`src/rtl/nco_pkg.sv`:
```
// Shared widths and FSM state encoding for the time-multiplexed NCO
// phase accumulator.
package nco_pkg;

    localparam int NOTE_W = 7;
    localparam int STEP_W = 16;

    typedef enum logic [1:0] {
        IDLE = 2'd0,
        ADDR = 2'd1,
        ACC  = 2'd2
    } state_t;

endpackage

```
`src/rtl/nco_phase_acc.sv`:
```
// Time-multiplexed NCO phase accumulator. Each sample_tick scans every voice,
// fetching its step size from an external synchronous ROM, and emits one phase sample per voice.
module nco_phase_acc
    import nco_pkg::*;
#(
    parameter int VOICES  = 8,
    parameter int PHASE_W = 24,
    parameter int OUT_W   = 12
) (
    input  logic                      clk,
    input  logic                      rst_n,
    input  logic                      sample_tick,
    input  logic                      note_we,
    input  logic [$clog2(VOICES)-1:0] note_voice,
    input  logic [NOTE_W-1:0]         note_num,
    input  logic                      note_gate,
    input  logic                      note_retrig,
    output logic                      rom_ce,
    output logic [NOTE_W-1:0]         rom_a,
    input  logic [STEP_W-1:0]         rom_d,
    output logic                      out_valid,
    input  logic                      out_ready,
    output logic [$clog2(VOICES)-1:0] out_voice,
    output logic [OUT_W-1:0]          out_phase,
    output logic                      out_gate,
    output logic                      overrun
);

    localparam int VW = $clog2(VOICES);

    state_t              r_state;
    state_t              w_nextState;
    logic [VW-1:0]       r_vcnt;
    logic [VW-1:0]       w_nextVcnt;
    logic [NOTE_W-1:0]   r_note  [VOICES];
    logic [PHASE_W-1:0]  r_phase [VOICES];
    logic [VOICES-1:0]   r_gate;
    logic [STEP_W-1:0]   r_step;
    logic                r_first;
    logic                r_overrun;

    logic [STEP_W-1:0]   w_step;
    logic [PHASE_W-1:0]  w_sum;
    logic [PHASE_W-1:0]  w_newPhase;
    logic                w_done;

    // ROM data is live only in the first ACC cycle; later stall cycles use the captured copy.
    assign w_step     = r_first ? rom_d : r_step;
    assign w_sum      = r_phase[r_vcnt] + PHASE_W'(w_step);
    assign w_newPhase = r_gate[r_vcnt] ? w_sum : '0;
    assign w_done     = (r_state == ACC) && out_ready;
    assign overrun    = r_overrun;

    always_comb begin
        w_nextState = r_state;
        w_nextVcnt  = r_vcnt;
        case (r_state)
            IDLE: begin
                if (sample_tick) begin
                    w_nextState = ADDR;
                    w_nextVcnt  = '0;
                end
            end
            ADDR: w_nextState = ACC;
            ACC: begin
                if (out_ready) begin
                    if (r_vcnt == VW'(VOICES - 1)) begin
                        w_nextState = IDLE;
                    end else begin
                        w_nextState = ADDR;
                        w_nextVcnt  = r_vcnt + 1'b1;
                    end
                end
            end
            default: w_nextState = IDLE;
        endcase
    end

    always_comb begin
        rom_ce    = 1'b0;
        rom_a     = '0;
        out_valid = 1'b0;
        out_voice = '0;
        out_phase = '0;
        out_gate  = 1'b0;
        case (r_state)
            ADDR: begin
                rom_ce = 1'b1;
                rom_a  = r_note[r_vcnt];
            end
            ACC: begin
                out_valid = 1'b1;
                out_voice = r_vcnt;
                out_phase = w_newPhase[PHASE_W-1 -: OUT_W];
                out_gate  = r_gate[r_vcnt];
            end
            default: ;
        endcase
    end

    always_ff @(posedge clk or negedge rst_n) begin
        if (!rst_n) begin
            r_state   <= IDLE;
            r_vcnt    <= '0;
            r_step    <= '0;
            r_first   <= 1'b0;
            r_overrun <= 1'b0;
        end else begin
            r_state <= w_nextState;
            r_vcnt  <= w_nextVcnt;
            r_first <= (r_state == ADDR);
            if (r_first) begin
                r_step <= rom_d;
            end
            if (sample_tick && (r_state != IDLE)) begin
                r_overrun <= 1'b1;
            end
        end
    end

    // The note write comes after the ACC update so a same-cycle retrig wins.
    always_ff @(posedge clk or negedge rst_n) begin
        if (!rst_n) begin
            r_gate <= '0;
            for (int i = 0; i < VOICES; i++) begin
                r_note[i]  <= '0;
                r_phase[i] <= '0;
            end
        end else begin
            if (w_done) begin
                r_phase[r_vcnt] <= w_newPhase;
            end
            if (note_we) begin
                r_note[note_voice] <= note_num;
                r_gate[note_voice] <= note_gate;
                if (note_retrig) begin
                    r_phase[note_voice] <= '0;
                end
            end
        end
    end

endmodule

```
`config.mk`:
```
export PLATFORM = ihp-sg13g2
export DESIGN_NAME = nco_phase_acc
export DESIGN_NICKNAME = d
export VERILOG_FILES = /design/src/rtl/nco_pkg.sv /design/src/rtl/nco_phase_acc.sv
export SDC_FILE = /design/constraint.sdc
export NUM_CORES = 1
export LEC_CHECK = 0
export BUFFER_PORTS_ARGS = -buffer_cell sg13g2_buf_2
export CORE_MARGIN = 22
export CORE_UTILIZATION = 40
export CTS_CLUSTER_DIAMETER = 120
export DETAILED_ROUTE_END_ITERATION = 12
export GPL_TIMING_DRIVEN = 0
export PLACE_DENSITY_LB_ADDON = 0.15
export RECOVER_POWER = 50
export SLEW_MARGIN = 20
export SYNTH_ARGS = -nofsm -noshare
export SYNTH_HDL_FRONTEND = slang
export SYNTH_SLANG_ARGS = --single-unit
```
`constraint.sdc`:
```
create_clock -name clk -period 5.15 [get_ports clk]
set_input_delay 1.03 -clock clk [delete_from_list [all_inputs] [get_ports clk]]
set_output_delay 1.03 -clock clk [all_outputs]
set_load 0.1 [all_outputs]
```
Yosys cells after proc, flatten, opt, wreduce, memory -nomap -nowiden
Cells that the tools add are included.

operators by class
  order comparisons = 7
  reductions and logical operators = 10
  equality and inequality tests = 6
  muxes and demuxes = 38
  $add $sub $neg = 2
  bitwise gates (word level) = 4

operator list
  kind                                                                  count
  192-bit 2-to-1 mux                                                    3
  192-bit bitwise AND                                                   1
  192-bit bitwise mux                                                   1
  192-bit inverter                                                      1
  24-bit demux with 3-bit select                                        2
  24-bit 2-to-1 mux                                                     5
  24-bit binary-select mux with 3-bit select                            1
  56-bit bitwise mux                                                    1
  7-bit 2-to-1 mux                                                      4
  24-bit by 16-bit adder with 24-bit output                             1
  7-bit binary-select mux with 3-bit select                             1
  7-bit demux with 3-bit select                                         1
  16-bit 2-to-1 mux                                                     1
  12-bit 2-to-1 mux                                                     1
  3-bit 2-to-1 mux                                                      4
  8-bit bitwise mux                                                     1
  4-bit >= comparator, second input constant                            2
  3-bit by 4-bit < comparator with 1-bit output, second input constant  2
  4-bit by 1-bit < comparator with 1-bit output, second input constant  2
  3-bit inverter with 4-bit output                                      2
  1-bit 2-to-1 mux                                                      6
  2-bit != test, second input constant                                  3
  2-bit case mux with 3 select lines                                    1
  3-bit case mux with 2 select lines                                    1
  other kinds (13)                                                      19

word-level totals
  bits of input ports = 33
  output and inout port bits = 26
  register bits = 279

Depth between registers and ports, before layout
Gate-level depths: netlist of run 1.

  depth in word-level cells = 11
  mapped depth = 20
  mapped depth without buffers = 12

Worst setup path before layout of run 1
No wires, ideal clock.

  path type = in2out
  start point = in rom_d[0]
  end point = out out_phase[11]
  data arrival time = 3126 ps
  buffers on the path = 5
  cell stages on the path = 16
  path slack = 994 ps
  cell sequence = mux2_1 > inv_1 > a21o_1 > a21o_1 > a221oi_1 > buf_2 > a221oi_1 > buf_4 > o21ai_1 > o21ai_1 > buf_8 > nand3b_1 > buf_8 > buf_16 > xor2_1 > nor2_1

between the ends
  longest elaborated chain between the ends = 4

RTL lines
  what                                       line                 RTL
  start: declaration                         nco_phase_acc.sv:20  input logic [STEP_W-1:0] rom_d,
  16-bit 2-to-1 mux                          n/a
  24-bit by 16-bit adder with 24-bit output  nco_phase_acc.sv:49  assign w_sum = r_phase[r_vcnt] + PHASE_W'(w_step);
  24-bit 2-to-1 mux                          nco_phase_acc.sv:50  assign w_newPhase = r_gate[r_vcnt] ? w_sum : '0;
  12-bit 2-to-1 mux                          nco_phase_acc.sv:86  case (r_state)
  end: declaration                           nco_phase_acc.sv:24  output logic [OUT_W-1:0] out_phase,

Every way passes these cells.

Worst setup path after layout of run 1
  start point = reg r_vcnt[0]
  end point = out rom_a[6]

between the ends
  longest elaborated chain between the ends = 5

RTL lines
  what                                                    line                  RTL
  start: declaration                                      nco_phase_acc.sv:33   logic [VW-1:0] r_vcnt;
  start signal: assignment                                nco_phase_acc.sv:110  r_vcnt <= w_nextVcnt;
  3-bit inverter with 4-bit output (not written as such)  nco_phase_acc.sv:89   rom_a = r_note[r_vcnt];
  7-bit binary-select mux with 3-bit select               nco_phase_acc.sv:89
  7-bit 2-to-1 mux (not written as such) (2 in a row)     nco_phase_acc.sv:89
  7-bit 2-to-1 mux                                        nco_phase_acc.sv:86
  end: declaration                                        nco_phase_acc.sv:19   output logic [NOTE_W-1:0] rom_a,

Every way passes these cells. The select of a mux whose other input is x is not followed.

==> reports/summary.txt, run 1 <==
Max FO, Critical Path: 8
pwr/cell area: 248 nW/µm²
DR WL/cell: 43.6 µm
Worst Tran Pin Value: 941 ps
htree depth: 3
CTS root buffer: buf_8
Comb pwr share: 0.316
Multi-input gate area: 12,500 µm²
Finished Cell Area: 31,900 µm²
nets: 1,938
gpl congestion: 0.481
Max VDD drop: 3.29 mV
Required @ worst endpoint: 4120 ps
Reg clk slew, reported paths: 30 ps
total number of vias: 13,700
share of layout cells above drive strength 1: 0.0959
clk buf depth: 3
Die Footprint: 95,100 µm²
synth cell count leaders: dfrbpq_1 (279), nand2_1 (227), nand3_1 (184), mux2_1 (146), a21oi_1 (143)
global-route wire length before repair: 117 mm
DRC errors left: 0
largest net degree at the start of global routing: 9
total power: 7.92 mW
largest cells by area after synthesis: dfrbpq_1 (49%), mux2_1 (9.5%), nand3_1 (6.0%), nand2_1 (5.9%), a21oi_1 (4.6%)
Sw Share: 0.300
first drt pass iteration count: 5
Starting Density: 0.406
post-synth top area cell: dfrbpq_1
Hold Worst Slack: 284 ps
Unique masters post-synth: 35
Chip Width: 308 µm
max_slew headroom: 0.625
crit start category: register
GRT Total Usage: 0.113
WL final: 83.3 mm
Int Pwr: 5.54 mW
core area: 68,900 µm²
Flop pwr share: 0.437
die height: 308 µm
later-pin clock latency in the skew report: 320 ps
P&R area growth vs syn: 14.1%
Syn Area/Cell: 17.1 µm²
wire length on Metal4: 3.43 mm
final-layout fill cell count: 3,998
Diodes inserted: 0
Synth top area share: 0.489
synth warn: 1
final worst path period need: 4980 ps
skew final: 9.28 ps
unrepaired setup endpoints after global routing: no
mapped cell area: 28,000 µm²
Mapped Nets: 1,665
post-layout util: 0.464
number of vias per cell: 7.16
Highest Clock Rate: 0.201 GHz
count of input and output buffers: 49
crit path DAT: 3950 ps
Post-DP Area: 29,600 µm²
Metal2 WL: 39.0 mm
sequential area share after synthesis: 0.489
Metal3 wire len: 40.9 mm
# rows: 69
Synth Register Bits: 279
Lkg Pwr: 2500 nW
Final Hold Vio Count: 0
outcome: finished clean
Final Cycle Share: 0.968
CTS sink cnt: 279
WS Path Type: reg -> out
number of global-route vias before repair: 13,900
FF/Latch Area: 13,700 µm²
Main synth FF type: dfrbpq_1
Final Setup Violations: 0
I/O pins: 59
CTS tree: built
most frequent cell after synthesis: dfrbpq_1
drt initial violations: 926
number of max-cap violations: 0
hold crit path type: reg -> reg
max-fanout violation count: 0
Post-DRT Antenna Nets: 0
Hold Buf Count CTS: 0
TAP cells: 0
number of buffers created by CTS: 44
max-slew violations: 0
Post-Synthesis Cells: 1,632
switching power: 2.38 mW
CP Capture Type: primary output
total global routing overflow: 0
initial antenna violation count: 0
clock share of power: 0.246
placed wire-length estimate: 63.1 mm
-- power by group through the flow --
stage                     clock network, mW  logic [mW]  registers [mW]
after floorplan                           0        1.61            3.46
after global placement                    0        2.30            3.51
after detailed placement                  0        2.44            3.49
after CTS                              1.94        2.46            3.46
after global routing                   2.02        2.69            3.48
final                                  1.95        2.51            3.46
-- logic make-up after synthesis --
kind of cell              count (synthesis)  synth area share
xor gates and xnor gates                 30            0.0156
and+or+nand+nor                         698             0.210
buffers and inverters                   184            0.0640
muxes                                   169             0.126
AOI/OAI and AO/OA                       272            0.0954
DFF                                     279             0.489
-- cell usage in the layout, fill, tap and decap left out, drive strengths merged --
master / netlist / routed
buf: 152 / 428
dfrbpq: 279 / 279
nand2: 227 / 227
nand3: 184 / 184
mux2: 146 / 146
a21oi: 143 / 143
nor2: 129 / 129
o21ai: 59 / 59
a22oi: 45 / 45
inv: 32 / 33
nand3b: 26 / 26
nand2b: 26 / 26
nor3: 25 / 25
xnor2: 24 / 24
mux4: 23 / 23
nor2b: 20 / 20
and2: 17 / 17
or2: 16 / 16
a221oi: 16 / 16
nand4: 13 / 13
a21o: 9 / 9
and3: 7 / 7
xor2: 6 / 6
and4: 3 / 3
nor4: 2 / 2
or3: 2 / 2
or4: 1 / 1
-- layout make-up --
| type | count | share of cell area |
|---|---|---|
| Sequential cell | 279 | 0.428 |
| Multi-Input combinational cell | 1169 | 0.392 |
| Clock buffer | 49 | 0.0635 |
| Timing Repair Buffer | 227 | 0.0596 |
| Buffer | 152 | 0.0506 |
| Inverter | 32 | 0.00568 |
| Clock inverter | 1 | 0.000170 |
-- worst max-delay path, cell delays in order, from the launching register on --
cell      delay, ps
dfrbpq_1        210
buf_16          100
buf_16           70
buf_2           200
buf_16          130
buf_2           200
buf_4           180
buf_2           200
buf_2           170
buf_4           200
buf_1           200
buf_2           240
buf_1           150
buf_1           300
buf_1           230
buf_2           220
mux2_1          210
a22oi_1          90
a21oi_1         100
buf_2           210
-- worst paths after layout --
path,from,endpoint,slack [ps],cells after the start
setup / recovery,r_vcnt[0]$_DFFE_PN0P_,rom_a[6],170,19
hold / removal,r_phase[140]$_DFF_PN0_,r_phase[140]$_DFF_PN0_,280,2
setup reg to reg,r_vcnt[2]$_DFFE_PN0P_,r_phase[186]$_DFF_PN0_,1320,20
hold reg to reg,r_phase[140]$_DFF_PN0_,r_phase[140]$_DFF_PN0_,280,2
max in group asynchronous,rst_n,r_phase[99]$_DFF_PN0_,2870,6
min in group asynchronous,rst_n,r_state[1]$_DFFE_PN0P_,1350,3
-- layer usage --
layer / share of wire / vias up / GRT usage
Metal5: 0.000072 / - / 0
Metal4: 0.041 / 2 / 0.00363
Metal3: 0.49 / 419 / 0.199
Metal2: 0.47 / 6763 / 0.256
Metal1: - / 6488 / -
-- timing repair --
action	CTS	global route
endpoints found under the setup margin	20	19
pin swaps	5	5
setup buffers	5	4
gates resized for setup	26	27
cloned	0	0
-- stage by stage --
stage	setup slack [ps]	TNS [ps]	cells
after floorplan	994	0	1632
after global placement	162	0	1681
after detailed placement	-824	-10330	1850
after CTS	1.38	0	1905
after global routing	21.1	0	1909
final	167	0	1909
-- state kept, by name (all words and copies together), names as in the netlist --
| register | count |
|---|---|
| r_phase | 192 |
| r_note | 56 |
| r_step | 16 |
| r_gate | 8 |
| r_vcnt | 3 |
| r_state | 2 |
| overrun | 1 |
| r_first | 1 |
(Power assumes the default switching activity.)
==> inputs of run 2 (changes only) <==
--- a/config.mk
+++ b/config.mk
@@ -6,6 +6,7 @@
 export NUM_CORES = 1
 export LEC_CHECK = 0
 export BUFFER_PORTS_ARGS = -buffer_cell sg13g2_buf_2
+export CORE_ASPECT_RATIO = 0.6
 export CORE_MARGIN = 22
 export CORE_UTILIZATION = 40
 export CTS_CLUSTER_DIAMETER = 120
==> run 2 against run 1 <==
Effect of this change: sequential share of layout area down 0.13 points; worst setup slack better by 31 ps; first-iteration DRC count down 2.2%; register-to-register slack worse by 180 ps; clock skew down 4.0 ps; critical endpoint is now out_phase[11]; sequential power about the same; via count down 0.98%; largest cell class unchanged; highest routed layer unchanged; die area up 0.80%; sequential cell count unchanged; non-clock buffer count down 4.
==> reports/summary.txt, run 2 (synthesis results as in run 1) <==
total number of vias: 13,500 (-0.98%)
crit start category: register
Final Hold Vio Count: 0 (unchanged)
commonest non-fill, non-tap cell in the layout: dfrbpq_1
total global routing overflow: 0 (unchanged)
outcome: finished clean
Final Setup Violations: 0 (unchanged)
final worst path period need: 4950 ps (-30.8 ps)
DRC errors left: 0 (unchanged)
number of vias per cell: 7.11 (-0.77%)
htree depth: 3 (unchanged)
# rows: 54 (-22%)
max-slew violations: 0 (unchanged)
CP Capture Type: primary output
I/O pins: 59 (unchanged)
Highest Clock Rate: 0.202 GHz (+0.62%)
CTS tree: built
max-fanout violation count: 0 (unchanged)
core area: 69,700 µm² (+1.2%)
number of buffers created by CTS: 44 (unchanged)
Lkg Pwr: 2530 nW (+1.2%)
Diodes inserted: 0 (unchanged)
total power: 8.07 mW (+1.9%)
pwr/cell area: 252 nW/µm² (+1.6%)
hold crit path type: reg -> reg
die height: 249 µm (-19%)
hold_sp: overrun$_DFFE_PN0P_
Die Footprint: 95,900 µm² (+0.80%)
Finished Cell Area: 32,000 µm² (+0.30%)
count of input and output buffers: 49 (unchanged)
later-pin clock latency in the skew report: 270 ps (-50 ps)
Hold Buf Count CTS: 0 (unchanged)
Max FO, Critical Path: 8 (unchanged)
number of max-cap violations: 0 (unchanged)
Worst Tran Pin Value: 959 ps (+18.3 ps)
Starting Density: 0.402 (-0.00470)
post-layout util: 0.460 (-0.00401)
CP Launch Point: r_vcnt[2]$_DFFE_PN0P_
WL final: 85.4 mm (+2.5%)
Final Cycle Share: 0.962 (-0.00599)
Post-DP Area: 29,600 µm² (about the same)
CTS root buffer: buf_16
first drt pass iteration count: 6 (+1)
share of layout cells above drive strength 1: 0.0929 (-0.00295)
Largest regs: r_phase x192, r_note x56, r_step x16
most frequent cells in the layout: dfrbpq_1 (279), buf_1 (256), nand2_1 (226)
GRT Total Usage: 0.114 (+0.000811)
WS Path Type: reg -> out
Chip Width: 385 µm (+25%)
clk buf depth: 3 (unchanged)
global-route wire length before repair: 120 mm (+2.0%)
number of global-route vias before repair: 13,800 (-0.42%)
drt initial violations: 906 (-2.2%)
Post-DRT Antenna Nets: 0 (unchanged)
max_slew headroom: 0.618 (-0.00728)
skew final: 5.27 ps (-4.01 ps)
Reg-to-Reg Start: r_vcnt[2]$_DFFE_PN0P_
gpl congestion: 0.474 (-1.5%)
Reg clk slew, reported paths: 20 ps (about the same)
CTS sink cnt: 279 (unchanged)
TAP cells: 0 (unchanged)
largest net degree at the start of global routing: 9 (unchanged)
P&R area growth vs syn: 14.5%
DR WL/cell: 44.8 µm (+2.7%)
crit path DAT: 3920 ps (-30 ps)
initial antenna violation count: 0 (unchanged)
Required @ worst endpoint: 4120 ps (about the same)
nets: 1,934 (-0.21%)
largest reg by FF count: r_phase
Max VDD drop: 5.72 mV (+74%)
placed wire-length estimate: 66.0 mm (+4.6%)
Setup TNS: 0 ps (unchanged)
Largest register FFs: 192 (unchanged)
## run 2: changes by cell type in the layout (fill, tap and decap cells not counted), sizes merged
cell  delta
buf      -4
## run 2: critical path, stage by stage, from the launching register on
cell	delay (ps)
dfrbpq_1	180
buf_8	80
buf_2	150
buf_16	110
buf_2	180
buf_16	120
buf_4	160
buf_4	140
buf_2	180
buf_2	180
buf_4	180
buf_1	200
buf_1	380
a22oi_1	160
o21ai_1	130
and4_1	220
nand3b_1	190
buf_8	150
buf_16	80
xor2_1	110
nor2_1	100
buf_2	240
## run 2: cell type report
| class | instances | area [µm²] |
|---|---|---|
| buffer | 152 | 1610 |
| clock buffer | 49 | 2220 |
| clock inverter | 1 | 5.44 |
| fill | 4146 | 37600 |
| inverter | 32 | 181 |
| multi-input combinational | 1169 | 12500 |
| sequential | 279 | 13700 |
| timing repair buffer | 223 | 1820 |
## run 2: timing repair
item | 4_1_cts | 5_1_grt
endpoints found under the setup margin | 20 | 17
resized for setup | 29 | 12
setup buffers | 4 | 3
pin swaps | 2 | 2
## run 2: per-layer routing
metal   share of wire  GRT usage  vias to the layer above  wire, µm
Metal1              -          -                     6472         -
Metal3           0.54      0.225                      417     46000
Metal2           0.42      0.225                     6612     36000
Metal5          0.010    0.00226                        -       888
Metal4          0.029    0.00307                       37      2510
## run 2: power by group
group	total, mW	internal, mW	switching, mW
Sequential	3.47	3.37	0.0960
Combinational	2.50	0.908	1.59
Clock	2.10	1.38	0.717
Total	8.07	5.66	2.40
## run 2: metrics by stage
| stage | cells | setup slack [ps] | hold WS [ps] |
|---|---|---|---|
| after floorplan | 1632 | 994 | 264 |
| after global placement | 1681 | 208 | 273 |
| after detailed placement | 1848 | -747 | 278 |
| after CTS | 1902 | 6.76 | 284 |
| after global routing | 1905 | -1.83 | 294 |
| final | 1905 | 198 | 278 |
## run 2: final timing paths
| check | endpoint | slack [ps] | depth (start not counted) |
|---|---|---|---|
| max | out_phase[11] | 200 | 21 |
| min | overrun$_DFFE_PN0P_ | 280 | 1 |
| max reg2reg | r_phase[111]$_DFF_PN0_ | 1140 | 20 |
| min reg2reg | overrun$_DFFE_PN0P_ | 280 | 1 |
| max in group asynchronous | r_phase[160]$_DFF_PN0_ | 2930 | 5 |
| min in group asynchronous | r_step[3]$_DFF_PN0_ | 1390 | 2 |
